`src/rtl/adc_pkg.sv`:
```
`default_nettype none
// ----------------------------------------------------------------------------
// Module      : adc_pkg
// Description : Shared constants, FSM encoding and config-word builder for the
//               serial SAR ADC scan sequencer.
// Revision    : 1.0 - initial release
// ----------------------------------------------------------------------------
package adc_pkg;

    localparam int NUM_CH = 8;
    localparam int CFG_W  = 6;

    // Bit positions inside the 6-bit config word (bit 5 is shifted first)
    localparam int CFG_BIT_SD  = 5;
    localparam int CFG_BIT_OS  = 4;
    localparam int CFG_BIT_S1  = 3;
    localparam int CFG_BIT_S0  = 2;
    localparam int CFG_BIT_UNI = 1;
    localparam int CFG_BIT_SLP = 0;

    typedef enum logic [1:0] {
        ST_IDLE  = 2'd0,
        ST_CONV  = 2'd1,
        ST_SHIFT = 2'd2,
        ST_GAP   = 2'd3
    } adc_state_e;

    function automatic logic [CFG_W-1:0] cfg_word(input logic [2:0] ch, input logic unipolar);
        logic [CFG_W-1:0] w;
        w              = '0;
        w[CFG_BIT_SD]  = 1'b1;
        w[CFG_BIT_OS]  = ch[0];
        w[CFG_BIT_S1]  = ch[2];
        w[CFG_BIT_S0]  = ch[1];
        w[CFG_BIT_UNI] = unipolar;
        w[CFG_BIT_SLP] = 1'b0;
        return w;
    endfunction

endpackage
`default_nettype wire

```
`src/rtl/adc_serial_shifter.sv`:
```
`default_nettype none
// ----------------------------------------------------------------------------
// Module      : adc_serial_shifter
// Description : SCK phase generator with combined SDI config shift-out and SDO
//               capture; start loads the config, done flags the last SDO bit.
// Revision    : 1.0 - initial release
// ----------------------------------------------------------------------------
module adc_serial_shifter
    import adc_pkg::*;
#(
    parameter int DATA_W = 12
) (
    input  logic              clk,
    input  logic              rst,
    input  logic              i_start,
    input  logic [CFG_W-1:0]  i_cfg,
    input  logic              i_sdo,
    output logic              o_sck,
    output logic              o_sdi,
    output logic              o_done,
    output logic [DATA_W-1:0] o_data
);

    localparam int c_CNT_W = $clog2(2 * DATA_W);
    localparam logic [c_CNT_W-1:0] c_LAST = c_CNT_W'(2 * DATA_W - 1);

    logic               r_active_q, w_active_d;
    logic [c_CNT_W-1:0] r_cnt_q,    w_cnt_d;
    logic [CFG_W-1:0]   r_tx_q,     w_tx_d;
    logic [DATA_W-2:0]  r_rx_q,     w_rx_d;
    logic               r_sck_q,    w_sck_d;
    logic               r_sdi_q,    w_sdi_d;
    logic               w_last;

    assign w_last = r_active_q && (r_cnt_q == c_LAST);

    // Even steps drive SCK low and present the next SDI bit; odd steps raise
    // SCK and capture SDO on that same edge.
    always_comb begin
        w_active_d = r_active_q;
        w_cnt_d    = r_cnt_q;
        w_tx_d     = r_tx_q;
        w_rx_d     = r_rx_q;
        w_sck_d    = 1'b0;
        w_sdi_d    = 1'b0;
        if (i_start) begin
            w_active_d = 1'b1;
            w_cnt_d    = '0;
            w_tx_d     = i_cfg;
            w_rx_d     = '0;
        end else if (r_active_q) begin
            w_cnt_d = r_cnt_q + 1'b1;
            if (w_last) begin
                w_active_d = 1'b0;
            end
            if (!r_cnt_q[0]) begin
                w_sdi_d = r_tx_q[CFG_W-1];
                w_tx_d  = {r_tx_q[CFG_W-2:0], 1'b0};
            end else begin
                w_sck_d = 1'b1;
                w_sdi_d = r_sdi_q;
                w_rx_d  = {r_rx_q[DATA_W-3:0], i_sdo};
            end
        end
    end

    always_ff @(posedge clk or posedge rst) begin
        if (rst) begin
            r_active_q <= 1'b0;
            r_cnt_q    <= '0;
            r_tx_q     <= '0;
            r_rx_q     <= '0;
            r_sck_q    <= 1'b0;
            r_sdi_q    <= 1'b0;
        end else begin
            r_active_q <= w_active_d;
            r_cnt_q    <= w_cnt_d;
            r_tx_q     <= w_tx_d;
            r_rx_q     <= w_rx_d;
            r_sck_q    <= w_sck_d;
            r_sdi_q    <= w_sdi_d;
        end
    end

    assign o_sck  = r_sck_q;
    assign o_sdi  = r_sdi_q;
    assign o_done = w_last;
    assign o_data = {r_rx_q, i_sdo};

endmodule
`default_nettype wire

```
`src/rtl/adc_scan_sequencer.sv`:
```
`default_nettype none
// ----------------------------------------------------------------------------
// Module      : adc_scan_sequencer
// Description : Round-robin frame engine for an 8-channel serial SAR ADC with
//               pipelined channel config and tagged single-cycle results.
// Revision    : 1.0 - initial release
// ----------------------------------------------------------------------------
module adc_scan_sequencer
    import adc_pkg::*;
#(
    parameter int DATA_W       = 12,
    parameter int CONV_CYCLES  = 2,
    parameter int FRAME_CYCLES = 40,
    parameter bit UNIPOLAR     = 1'b1
) (
    input  logic              clk,
    input  logic              reset,
    input  logic              enable,
    input  logic [NUM_CH-1:0] ch_mask,
    output logic              adc_convst,
    output logic              adc_sck,
    output logic              adc_sdi,
    input  logic              adc_sdo,
    output logic              sample_valid,
    output logic [DATA_W-1:0] sample_data,
    output logic [2:0]        sample_ch,
    output logic              busy
);

    localparam int c_CNT_W = $clog2(FRAME_CYCLES);
    localparam logic [c_CNT_W-1:0] c_CONV_LAST  = c_CNT_W'(CONV_CYCLES - 1);
    localparam logic [c_CNT_W-1:0] c_SHIFT_LAST = c_CNT_W'(CONV_CYCLES + 2 * DATA_W - 1);
    localparam logic [c_CNT_W-1:0] c_FRAME_LAST = c_CNT_W'(FRAME_CYCLES - 1);

    localparam logic [1:0] c_IDLE  = 2'(ST_IDLE);
    localparam logic [1:0] c_CONV  = 2'(ST_CONV);
    localparam logic [1:0] c_SHIFT = 2'(ST_SHIFT);
    localparam logic [1:0] c_GAP   = 2'(ST_GAP);

    generate
        if (FRAME_CYCLES < CONV_CYCLES + 2 * DATA_W + 1) begin : g_frame_check
            $error("FRAME_CYCLES too small for CONV_CYCLES + 2*DATA_W + 1");
        end
    endgenerate

    // Lowest set mask bit at or after 'start', wrapping; the caller guarantees mask != 0.
    function automatic logic [2:0] f_next_ch(input logic [NUM_CH-1:0] mask,
                                             input logic [2:0] start);
        logic [2:0] idx;
        f_next_ch = start;
        for (int i = NUM_CH - 1; i >= 0; i--) begin
            idx = start + 3'(i);
            if (mask[idx]) f_next_ch = idx;
        end
    endfunction

    logic [1:0]         r_state_q,  w_state_d;
    logic [c_CNT_W-1:0] r_cnt_q,    w_cnt_d;
    logic [2:0]         r_cur_ch_q, w_cur_ch_d;
    logic [2:0]         r_tag_ch_q, w_tag_ch_d;
    logic               r_prime_q,  w_prime_d;
    logic               r_valid_q,  w_valid_d;
    logic [DATA_W-1:0]  r_data_q,   w_data_d;
    logic [2:0]         r_sch_q,    w_sch_d;

    logic              w_frame_go;
    logic              w_shift_start;
    logic              w_shift_done;
    logic [DATA_W-1:0] w_shift_data;

    assign w_frame_go    = enable && (|ch_mask);
    assign w_shift_start = (r_state_q == c_CONV) && (r_cnt_q == c_CONV_LAST);

    always_comb begin
        w_state_d  = r_state_q;
        w_cnt_d    = r_cnt_q;
        w_cur_ch_d = r_cur_ch_q;
        w_tag_ch_d = r_tag_ch_q;
        w_prime_d  = r_prime_q;
        case (r_state_q)
            c_IDLE: begin
                if (w_frame_go) begin
                    w_state_d  = c_CONV;
                    w_cnt_d    = '0;
                    w_prime_d  = 1'b1;
                    w_cur_ch_d = f_next_ch(ch_mask, 3'd0);
                end
            end
            c_CONV: begin
                w_cnt_d = r_cnt_q + 1'b1;
                if (r_cnt_q == c_CONV_LAST) w_state_d = c_SHIFT;
            end
            c_SHIFT: begin
                w_cnt_d = r_cnt_q + 1'b1;
                if (r_cnt_q == c_SHIFT_LAST) w_state_d = c_GAP;
            end
            c_GAP: begin
                if (r_cnt_q == c_FRAME_LAST) begin
                    w_cnt_d = '0;
                    if (w_frame_go) begin
                        // The channel configured this frame converts next frame.
                        w_state_d  = c_CONV;
                        w_prime_d  = 1'b0;
                        w_tag_ch_d = r_cur_ch_q;
                        w_cur_ch_d = f_next_ch(ch_mask, r_cur_ch_q + 3'd1);
                    end else begin
                        w_state_d  = c_IDLE;
                        w_cur_ch_d = '0;
                    end
                end else begin
                    w_cnt_d = r_cnt_q + 1'b1;
                end
            end
            default: begin
                w_state_d = c_IDLE;
                w_cnt_d   = '0;
            end
        endcase
    end

    always_comb begin
        w_valid_d = w_shift_done && !r_prime_q;
        w_data_d  = w_valid_d ? w_shift_data : r_data_q;
        w_sch_d   = w_valid_d ? r_tag_ch_q   : r_sch_q;
    end

    always_ff @(posedge clk or posedge reset) begin
        if (reset) begin
            r_state_q  <= c_IDLE;
            r_cnt_q    <= '0;
            r_cur_ch_q <= '0;
            r_tag_ch_q <= '0;
            r_prime_q  <= 1'b0;
            r_valid_q  <= 1'b0;
            r_data_q   <= '0;
            r_sch_q    <= '0;
        end else begin
            r_state_q  <= w_state_d;
            r_cnt_q    <= w_cnt_d;
            r_cur_ch_q <= w_cur_ch_d;
            r_tag_ch_q <= w_tag_ch_d;
            r_prime_q  <= w_prime_d;
            r_valid_q  <= w_valid_d;
            r_data_q   <= w_data_d;
            r_sch_q    <= w_sch_d;
        end
    end

    adc_serial_shifter #(
        .DATA_W (DATA_W)
    ) u_shifter (
        .clk     (clk),
        .rst     (reset),
        .i_start (w_shift_start),
        .i_cfg   (cfg_word(r_cur_ch_q, UNIPOLAR)),
        .i_sdo   (adc_sdo),
        .o_sck   (adc_sck),
        .o_sdi   (adc_sdi),
        .o_done  (w_shift_done),
        .o_data  (w_shift_data)
    );

    assign adc_convst   = (r_state_q == c_CONV);
    assign busy         = (r_state_q != c_IDLE);
    assign sample_valid = r_valid_q;
    assign sample_data  = r_data_q;
    assign sample_ch    = r_sch_q;

endmodule
`default_nettype wire
```
`config.mk`:
```
export PLATFORM = asap7
export DESIGN_NAME = adc_scan_sequencer
export DESIGN_NICKNAME = d
export VERILOG_FILES = /design/src/rtl/adc_pkg.sv /design/src/rtl/adc_serial_shifter.sv /design/src/rtl/adc_scan_sequencer.sv
export SDC_FILE = /design/constraint.sdc
export NUM_CORES = 1
export LEC_CHECK = 0
export ABC_CLOCK_PERIOD_IN_PS = 305
export BUFFER_PORTS_ARGS = -buffer_cell BUFx2_ASAP7_75t_R
export CORE_UTILIZATION = 40
export CORNER = BC
export CTS_CLUSTER_SIZE = 10
export DETAILED_ROUTE_END_ITERATION = 10
export GPL_TIMING_DRIVEN = 0
export PLACE_DENSITY_LB_ADDON = 0.12
export SYNTH_ARGS = -nofsm -noshare
export SYNTH_HDL_FRONTEND = slang
export SYNTH_SLANG_ARGS = --single-unit
```
`constraint.sdc`:
```
# times in ps, capacitances in fF
create_clock -name clk -period 305 [get_ports clk]
set_input_delay 45.75 -clock clk [delete_from_list [all_inputs] [get_ports clk]]
set_output_delay 45.75 -clock clk [all_outputs]
set_load 10 [all_outputs]
```
==> results of run 1 <==
## power by group through the flow
stage | Clock (mW) | Combinational, mW | Sequential (mW)
3_5_place_dp | 0 | 0.0828 | 0.166
4_1_cts | 0.151 | 0.0829 | 0.160
6_report | 0.147 | 0.0828 | 0.160
2_1_floorplan | 0 | 0.0685 | 0.165
5_1_grt | 0.160 | 0.0872 | 0.161
3_3_place_gp | 0 | 0.0804 | 0.166
## final cells by class
type,count,share of cell area [%]
plain buffers,19,2.79
clock buffers,7,1.28
clock inverters,1,0.173
inverters,48,3.58
multi-input cells,257,44.4
flip-flops and latches,55,35.3
well taps,82,4.05
tie cells,55,4.08
repair buffers,32,4.37
## cell usage in the layout (no fill, tap or decap), types with 6 or more instances in the layout
cell type / n
INVx1: 47
XNOR2x2: 6
OAI21x1: 10
AO21x1: 19
NAND2x1: 60
OR3x1: 27
OA21x2: 30
AND3x1: 12
BUFx2: 49
DFFASRHQNx1: 55
AND2x2: 12
OA211x2: 34
OR2x2: 8
TIEHIx1: 55
OR4x1: 6
NOR2x1: 9
## metrics by stage
step	worst slack, ps	util (%)	instance area, um2
after floorplan	63.1	-	53.2
after global placement	38.8	46.5	57.8
after detailed placement	38.5	46.8	58.2
after CTS	37.2	47.5	59.0
after global routing	28.0	47.5	59.0
final	36.5	47.5	59.0
## cell families (layout without fill, tap and decap cells)
kind of cell	count (synthesis)	in the layout	synth area share, %
other cells	1	55	0.0861
simple gates	142	142	25.2
compound gates	105	105	23.1
flops	55	55	41.0
buf+inv	67	107	7.37
xor+xnor	10	10	3.16
## sequential cells by signal, summed over array words and instances (netlist names), 2 cells and up
name,count
u_shifter.r_rx_q,11
sample_ch,3
r_cur_ch_q,3
sample_data,12
r_tag_ch_q,3
u_shifter.r_tx_q,5
u_shifter.r_cnt_q,5
r_cnt_q,6
r_state_q,2
## path summary, 6_finish.rpt
check                                           startpoint                          endpoint  cells after the start
setup / recovery                 r_cur_ch_q[0]$_DFFE_PP0P_         r_cur_ch_q[1]$_DFFE_PP0P_                      9
hold / removal                                       reset        sample_data[8]$_DFFE_PP0P_                      2
setup reg to reg                 r_cur_ch_q[0]$_DFFE_PP0P_         r_cur_ch_q[1]$_DFFE_PP0P_                      9
hold reg to reg            u_shifter.r_tx_q[1]$_DFFE_PP0P_   u_shifter.r_tx_q[1]$_DFFE_PP0P_                      1
max in group asynchronous                            reset  u_shifter.r_cnt_q[3]$_DFFE_PP0P_                      3
min in group clk                                   adc_sdo   u_shifter.r_rx_q[0]$_DFFE_PP0P_                      2
## critical path, cell delays in order, from the launching register on
cell and delay (ps):
DFFASRHQNx1 62, INVx1 29, BUFx2 32, OA211x2 33, OR3x1 27, AO21x1 17, OA211x2 22, NOR2x1 9
AOI211x1 11, OAI21x1 13
## per-layer routing
metal	GRT usage, %	up-vias	wire length (um)
M1	-	1420	-
M2	14.5	1984	374
M3	14.9	97	509
M4	1.54	14	45
M5	1.48	0	16
M6	0	0	0
M7	0	-	0
==> flow_summary.yaml, run 1 <==
sta:
  worstMarginPinSlew_ps: 93.6
  period_share_pct: 88.0
  skew_ps: 3.69
  finalMaxSlewViolations: 0
  relSlewSlack_pct: 70.8
  tns_ps: 0
  finalSetupViolCount: 0
  layout_min_cycle_time_ps: 269
  hold_viol: 0
  fmax_ghz: 3.72
  rsz0062_at_grt: "no"
  whs_ps: 15.2
route:
  drc: 0
  firstDrtPassIters: 4
  wl_per_cell_um: 1.70
  postRouteAntennaNets: 0
  drt_iter0_drc: 84
  via_per_inst: 6.32
  vias: 3515
  wl_um: 945
place:
  io_buffers: 31
  post-dp-hpwl_um: 730
  post-place-cells: 548
  gp_congestion: 0.492
power:
  pwr-share-seq_pct: 41.1
  internal_power_uw: 255
  peakVddDrop_uv: 6470
  clockPowerShare_pct: 37.7
  combPwrFrac_pct: 21.2
  p_leak_nw: 32.1
  powerDensity_nw_per_um2: 6610
  switching_share_pct: 34.7
  power_uw: 390
  p_sw_uw: 135
die:
  die_y_um: 13.3
  die-area_um2: 176
  rows: 41
  ios: 32
  core-area_um2: 124
  initial_core_util_pct: 40.9
  die_w_um: 13.3
final_layout:
  area_growth_pct: 16.2
  n_fill_cell: 676
  final_nets: 485
  drive_above_1_share_pct: 32.9
  fin_cells: 556
  seqCellArea_um2: 20.8
  multi_input_area_um2: 26.2
  diodes: 0
synth:
  yosys.area.top_type: "DFFASRHQNx1"
  yosysMostFrequentCell: "NAND2x1"
  synth_top_area_share_pct: 41.0
  syn_area_um2: 50.8
  synth.avg_cell_area_um2: 0.134
  yosys_most_used_dff: "DFFASRHQNx1"
  synth_common_cells: "NAND2x1, DFFASRHQNx1, INVx1"
  synth_cells: 380
  yosys.cell_types.count: 33
  async_flop_share_pct: 100
  synth_warnings: 1
  synth_area_leaders: "DFFASRHQNx1, NAND2x1, OA211x2"
  yosysSeqAreaShare_pct: 41.0
  ys_ff_latch: 55
clocking:
  ctsLongestPathBuffers: 2
  cts_hold_buf: 0
  cts_setup_buffers: 0
  ctsHtreeMaxLevel: 2
  cts-resized-gates: 0
  clk_pin_slew_worst_paths_ps: 23
  cts-root-buf: "BUFx4"
  clk_latency_ps: 45
  tritoncts: "built"
  cts_sinks: 55
  numCtsBuffers: 5
worst_hold_path:
  min_path_type: "in2async"
critical_path:
  critPathKind: "reg2reg"
  setup.worst_path.end_class: "register"
  r2r_setup_slack_ps: 36
  cp-start-kind: "register"
  required_ps: 338
  crit_fanout: 10
  arrival_ps: 302
global_route:
  grt_pass1_vias: 3333
  grt_start_max_net_pins: 30
  grt_usage_pct: 6.68
  grt.overflow.total: 0
  grt_pass1_wl_um: 1560
run_status:
  status: "finished clean"
run:
  drv_cap: 0
Note: power is estimated with default switching activity, not from simulation.
==> run 2: changes to the inputs <==
--- a/config.mk
+++ b/config.mk
@@ -7,7 +7,7 @@
 export LEC_CHECK = 0
 export ABC_CLOCK_PERIOD_IN_PS = 305
 export BUFFER_PORTS_ARGS = -buffer_cell BUFx2_ASAP7_75t_R
-export CORE_UTILIZATION = 40
+export CORE_UTILIZATION = 55
 export CORNER = BC
 export CTS_CLUSTER_SIZE = 10
 export DETAILED_ROUTE_END_ITERATION = 10
==> run 2 against run 1 <==
Compared with the run above: core utilization grew 18 points; critical endpoint unchanged; non-clock buffer count grew 1; clock power is essentially flat; sequential share of layout area is essentially flat; hold slack gained 3.7 ps; clock skew grew 2.7 ps; power shrank 0.11%; worst setup slack lost 5.4 ps; highest routed layer unchanged; global-route usage grew 1.8 points; first-iteration DRC count grew 57%.
==> flow_summary.yaml, run 2 (synthesis results as in run 1) <==
sta:
  fmax_ghz: 3.65
  hold_viol: 0
  relSlewSlack_pct: 62.3
  worstMarginPinSlew_ps: 121
  finalMaxSlewViolations: 0
  rsz0062_at_grt: "no"
  finalSetupViolCount: 0
  skew_ps: 6.43
  tns_ps: 0
  period_share_pct: 89.8
  layout_min_cycle_time_ps: 274
clocking:
  cts_setup_buffers: 0
  tritoncts: "built"
  clk_pin_slew_worst_paths_ps: 40
  ctsLongestPathBuffers: 2
  cts_sinks: 55
  cts_hold_buf: 0
  ctsHtreeMaxLevel: 2
  numCtsBuffers: 5
  cts-resized-gates: 0
  clk_latency_ps: 46
  cts-root-buf: "BUFx2"
power:
  powerDensity_nw_per_um2: 6610
  peakVddDrop_uv: 2150
  p_leak_nw: 32.2
critical_path:
  setup.worst_path.end_class: "register"
  crit_fanout: 10
  critPathMaxStageDelay_ps: 67
  path_buf_inv: 2
  cp_slowest_cell: "DFFASRHQNx1"
  cp-start-kind: "register"
  cp_top_family: "compound AO/OA/AOI/OAI gates"
  crit_chain: "INVx1 -> BUFx2 -> OA211x2 -> OR3x1 -> AO21x1 -> OA211x2 -> NOR2x1 -> AOI211x1 -> OAI21x1"
  worst-r2r-cell-count: 9
  cp.depth: 9
  critPathKind: "reg2reg"
  crit_top_cell: "OA211x2"
  arrival_ps: 304
  required_ps: 335
final_layout:
  diodes: 0
  fin_cells: 545
  final_common_cell: "NAND2x1"
  final_nets: 486
  largest_reg_flops: 12
  area_growth_pct: 16.1
  mostFrequentLayoutCells: "NAND2x1, DFFASRHQNx1, TIEHIx1, BUFx2, INVx1"
  drive_above_1_share_pct: 32.8
die:
  ios: 32
  die-area_um2: 135
  die_y_um: 11.6
  initial_core_util_pct: 56.3
  core-area_um2: 90.3
  rows: 35
  die_w_um: 11.6
run:
  drv_cap: 0
route:
  wl_um: 899
  drc: 0
  drt_iter0_drc: 132
  wl_per_cell_um: 1.65
  postRouteAntennaNets: 0
  vias: 3609
  via_per_inst: 6.62
  firstDrtPassIters: 2
place:
  gp_congestion: 0.533
  post-place-cells: 537
  io_buffers: 31
  post-dp-hpwl_um: 704
run_status:
  status: "finished clean"
global_route:
  grt_start_max_net_pins: 23
  grt_usage_pct: 8.44
  grt_pass1_vias: 3343
  grt.overflow.total: 0
  grt_pass1_wl_um: 1530
worst_hold_path:
  min_path_type: "in2reg"
  hold-path-cell-count: 2
[run 2: final timing paths]
check / startpoint / slack, ps / endpoint
max in group asynchronous: reset / 214 / u_shifter.r_rx_q[9]$_DFFE_PP0P_
min in group asynchronous: reset / 21 / sample_ch[2]$_DFFE_PP0P_
worst max-delay path: r_cur_ch_q[0]$_DFFE_PP0P_ / 31 / r_cur_ch_q[1]$_DFFE_PP0P_
worst max register to register: r_cur_ch_q[0]$_DFFE_PP0P_ / 31 / r_cur_ch_q[1]$_DFFE_PP0P_
worst min-delay path: adc_sdo / 19 / u_shifter.r_rx_q[0]$_DFFE_PP0P_
worst min register to register: u_shifter.r_tx_q[1]$_DFFE_PP0P_ / 39 / u_shifter.r_tx_q[1]$_DFFE_PP0P_
[run 2: through the flow]
step           power, mW  area (um2)  setup WS (ps)  utilization (%)  hold slack [ps]
4_1_cts            0.392        59.0           33.7             65.3             17.8
5_1_grt            0.405        59.0           24.0             65.3             15.2
3_3_place_gp       0.245        57.5           41.7             63.6             38.3
3_5_place_dp       0.248        58.0           41.3             64.2             38.5
2_1_floorplan      0.234        53.2           63.1                -             36.4
6_report           0.390        59.0           31.1             65.3             18.9
[run 2: layout make-up]
type | count | area [um2]
Fill cell | 531 | 31.3
Tie cell | 55 | 2.41
Tap cell | 70 | 2.04
Timing Repair Buffer | 33 | 2.73
Clock inverter | 2 | 0.437
Sequential cell | 55 | 20.8
Buffer | 19 | 1.65
Multi-Input combinational cell | 257 | 26.2
Clock buffer | 6 | 0.598
Inverter | 48 | 2.10
[run 2: routing by layer]
| layer | wire [um] | GRT usage (%) | vias up |
|---|---|---|---|
| M1 | - | - | 1422 |
| M2 | 345 | 19.1 | 1989 |
| M3 | 467 | 18.4 | 175 |
| M4 | 67 | 1.80 | 23 |
| M5 | 18 | 1.68 | 0 |
| M6 | 0 | 0 | 0 |
| M7 | 0 | 0 | - |
[run 2: power by group]
group	internal [mW]	total, mW	switching, mW	leakage (nW)
sequential	0.159	0.161	0.00183	5.68
combinational	0.0359	0.0834	0.0474	25.9
clock	0.0522	0.146	0.0940	0.627
[run 2: worst reg2reg max path, stage by stage (launching register included)]
cell and delay, ps:
DFFASRHQNx1 67, INVx1 30, BUFx2 32, OA211x2 34, OR3x1 27, AO21x1 17
OA211x2 22, NOR2x1 9, AOI211x1 10, OAI21x1 12
==> run 3: changes to the inputs <==
--- a/config.mk
+++ b/config.mk
@@ -7,7 +7,7 @@
 export LEC_CHECK = 0
 export ABC_CLOCK_PERIOD_IN_PS = 305
 export BUFFER_PORTS_ARGS = -buffer_cell BUFx2_ASAP7_75t_R
-export CORE_UTILIZATION = 55
+export CORE_UTILIZATION = 60
 export CORNER = BC
 export CTS_CLUSTER_SIZE = 10
 export DETAILED_ROUTE_END_ITERATION = 10
==> run 3 against run 2 <==
Compared with the run above: global-route usage up 0.60 points; clock-buffer cell count unchanged; final area down 0.15%; hold slack worse by 0.67 ps; critical endpoint unchanged; largest cell class unchanged; largest power group unchanged; highest routed layer unchanged.
==> flow_summary.yaml, run 3 (synthesis results as in run 1) <==
run_status:
  status: "finished clean"
sta:
  fmax_ghz: 3.71
  period_share_pct: 88.3
  hold_viol: 0
  tns_ps: 0
  worstMarginPinSlew_ps: 117
  relSlewSlack_pct: 63.5
  rsz0062_at_grt: "no"
  layout_min_cycle_time_ps: 269
  finalMaxSlewViolations: 0
  skew_ps: 5.94
  finalSetupViolCount: 0
place:
  io_buffers: 31
  post-place-cells: 533
  gp_congestion: 0.556
  post-dp-hpwl_um: 700
clocking:
  numCtsBuffers: 5
  cts_setup_buffers: 0
  cts-resized-gates: 0
  cts_hold_buf: 0
  tritoncts: "built"
  clk_latency_ps: 45
  clk_pin_slew_worst_paths_ps: 39
  cts-root-buf: "BUFx2"
  ctsLongestPathBuffers: 2
  cts_sinks: 55
  ctsHtreeMaxLevel: 2
final_layout:
  final_nets: 486
  multi_input_area_um2: 26.2
  diodes: 0
  seqCellArea_um2: 20.8
  final_common_cell: "NAND2x1"
  area_growth_pct: 15.9
  drive_above_1_share_pct: 32.8
  mostFrequentLayoutCells: "NAND2x1, DFFASRHQNx1, TIEHIx1, BUFx2, INVx1"
  n_fill_cell: 430
  fin_cells: 541
  largest_reg_flops: 12
critical_path:
  setup.worst_path.end_class: "register"
  critPathMaxStageDelay_ps: 67
  arrival_ps: 303
  cp_slowest_cell: "DFFASRHQNx1"
  critPathKind: "reg2reg"
  crit_fanout: 10
  crit_chain: "INVx1 -> BUFx2 -> OA211x2 -> OR3x1 -> AO21x1 -> OA211x2 -> NOR2x1 -> AOI211x1 -> OAI21x1"
  path_buf_inv: 2
  required_ps: 338
  crit_top_cell: "OA211x2"
  cp_top_family: "compound AO/OA/AOI/OAI gates"
  cp-start-kind: "register"
route:
  vias: 3616
  wl_m3_um: 472
  firstDrtPassIters: 4
  drt_iter0_drc: 81
  wl_um: 888
  wl_m2_um: 324
  wl_per_cell_um: 1.64
  postRouteAntennaNets: 0
  drc: 0
  via_per_inst: 6.68
  m4WireLength_um: 77
die:
  initial_core_util_pct: 62.5
  die_y_um: 11.2
  ios: 32
  die-area_um2: 126
  die_w_um: 11.2
  core-area_um2: 81.3
  rows: 33
global_route:
  grt_start_max_net_pins: 23
  grt.overflow.total: 0
  grt_usage_pct: 9.05
  use_m4_pct: 2.14
  grt.busiest_layer: "M2"
  grt_pass1_wl_um: 1500
  grt_pass1_vias: 3392
  m2_usage_pct: 20.5
  grt_use_m3_pct: 19.6
worst_hold_path:
  min_path_type: "in2reg"
power:
  powerDensity_nw_per_um2: 6610
  p_leak_nw: 32.2
  peakVddDrop_uv: 3040
run:
  drv_cap: 0
[run 3: worst reg2reg max path: cells and delay by family, from the launching register on]
kind / cells / stage delay [ps]
flip-flops: 1 / 67
AO/OA/AOI/OAI: 5 / 95
AND/OR/NAND/NOR: 2 / 35
buffers and inverters: 2 / 62
[run 3: path summary, 6_finish.rpt]
kind                                                  from                         endpoint  slack [ps]  cells past startpoint
max                              r_cur_ch_q[0]$_DFFE_PP0P_        r_cur_ch_q[1]$_DFFE_PP0P_          36                      9
min                                                adc_sdo  u_shifter.r_rx_q[0]$_DFFE_PP0P_          18                      2
max reg2reg                      r_cur_ch_q[0]$_DFFE_PP0P_        r_cur_ch_q[1]$_DFFE_PP0P_          36                      9
min reg2reg                u_shifter.r_tx_q[1]$_DFFE_PP0P_  u_shifter.r_tx_q[1]$_DFFE_PP0P_          39                      1
max in group asynchronous                            reset        r_cur_ch_q[0]$_DFFE_PP0P_         214                      3
min in group asynchronous                            reset           sample_valid$_DFF_PP0_          21                      2
[run 3: report_power, final]
| part | internal, mW | switching [mW] |
|---|---|---|
| Combinational | 0.0361 | 0.0473 |
| Sequential | 0.159 | 0.00193 |
| Clock | 0.0523 | 0.0928 |
| Total | 0.247 | 0.142 |
[run 3: final cells by class]
cell class	count	share of cell area, %
Buffer	19	2.80
Clock buffer	6	1.01
Clock inverter	2	0.743
Inverter	48	3.56
Multi-Input combinational cell	257	44.5
Sequential cell	55	35.4
Tap cell	66	3.27
Tie cell	55	4.08
Timing Repair Buffer	33	4.68
[run 3: per-stage QoR]
| step | cell area, um2 | total power, mW | util [%] | hold WS [ps] | worst slack [ps] |
|---|---|---|---|---|---|
| after global routing | 58.9 | 0.402 | 72.4 | 14.6 | 29.7 |
| after global placement | 57.4 | 0.245 | 70.6 | 38.1 | 43.3 |
| after floorplan | 53.2 | 0.234 | - | 36.4 | 63.1 |
| after detailed placement | 57.9 | 0.248 | 71.2 | 39.6 | 41.5 |
| after CTS | 58.9 | 0.391 | 72.4 | 17.2 | 38.5 |
| final | 58.9 | 0.389 | 72.4 | 18.2 | 35.7 |
[run 3: metal layers]
metal	vias up	part of all wire, %
M2	1977	36
M4	21	8.7
M5	0	1.6
M6	0	0
M7	-	0
M1	1422	-
M3	196	53
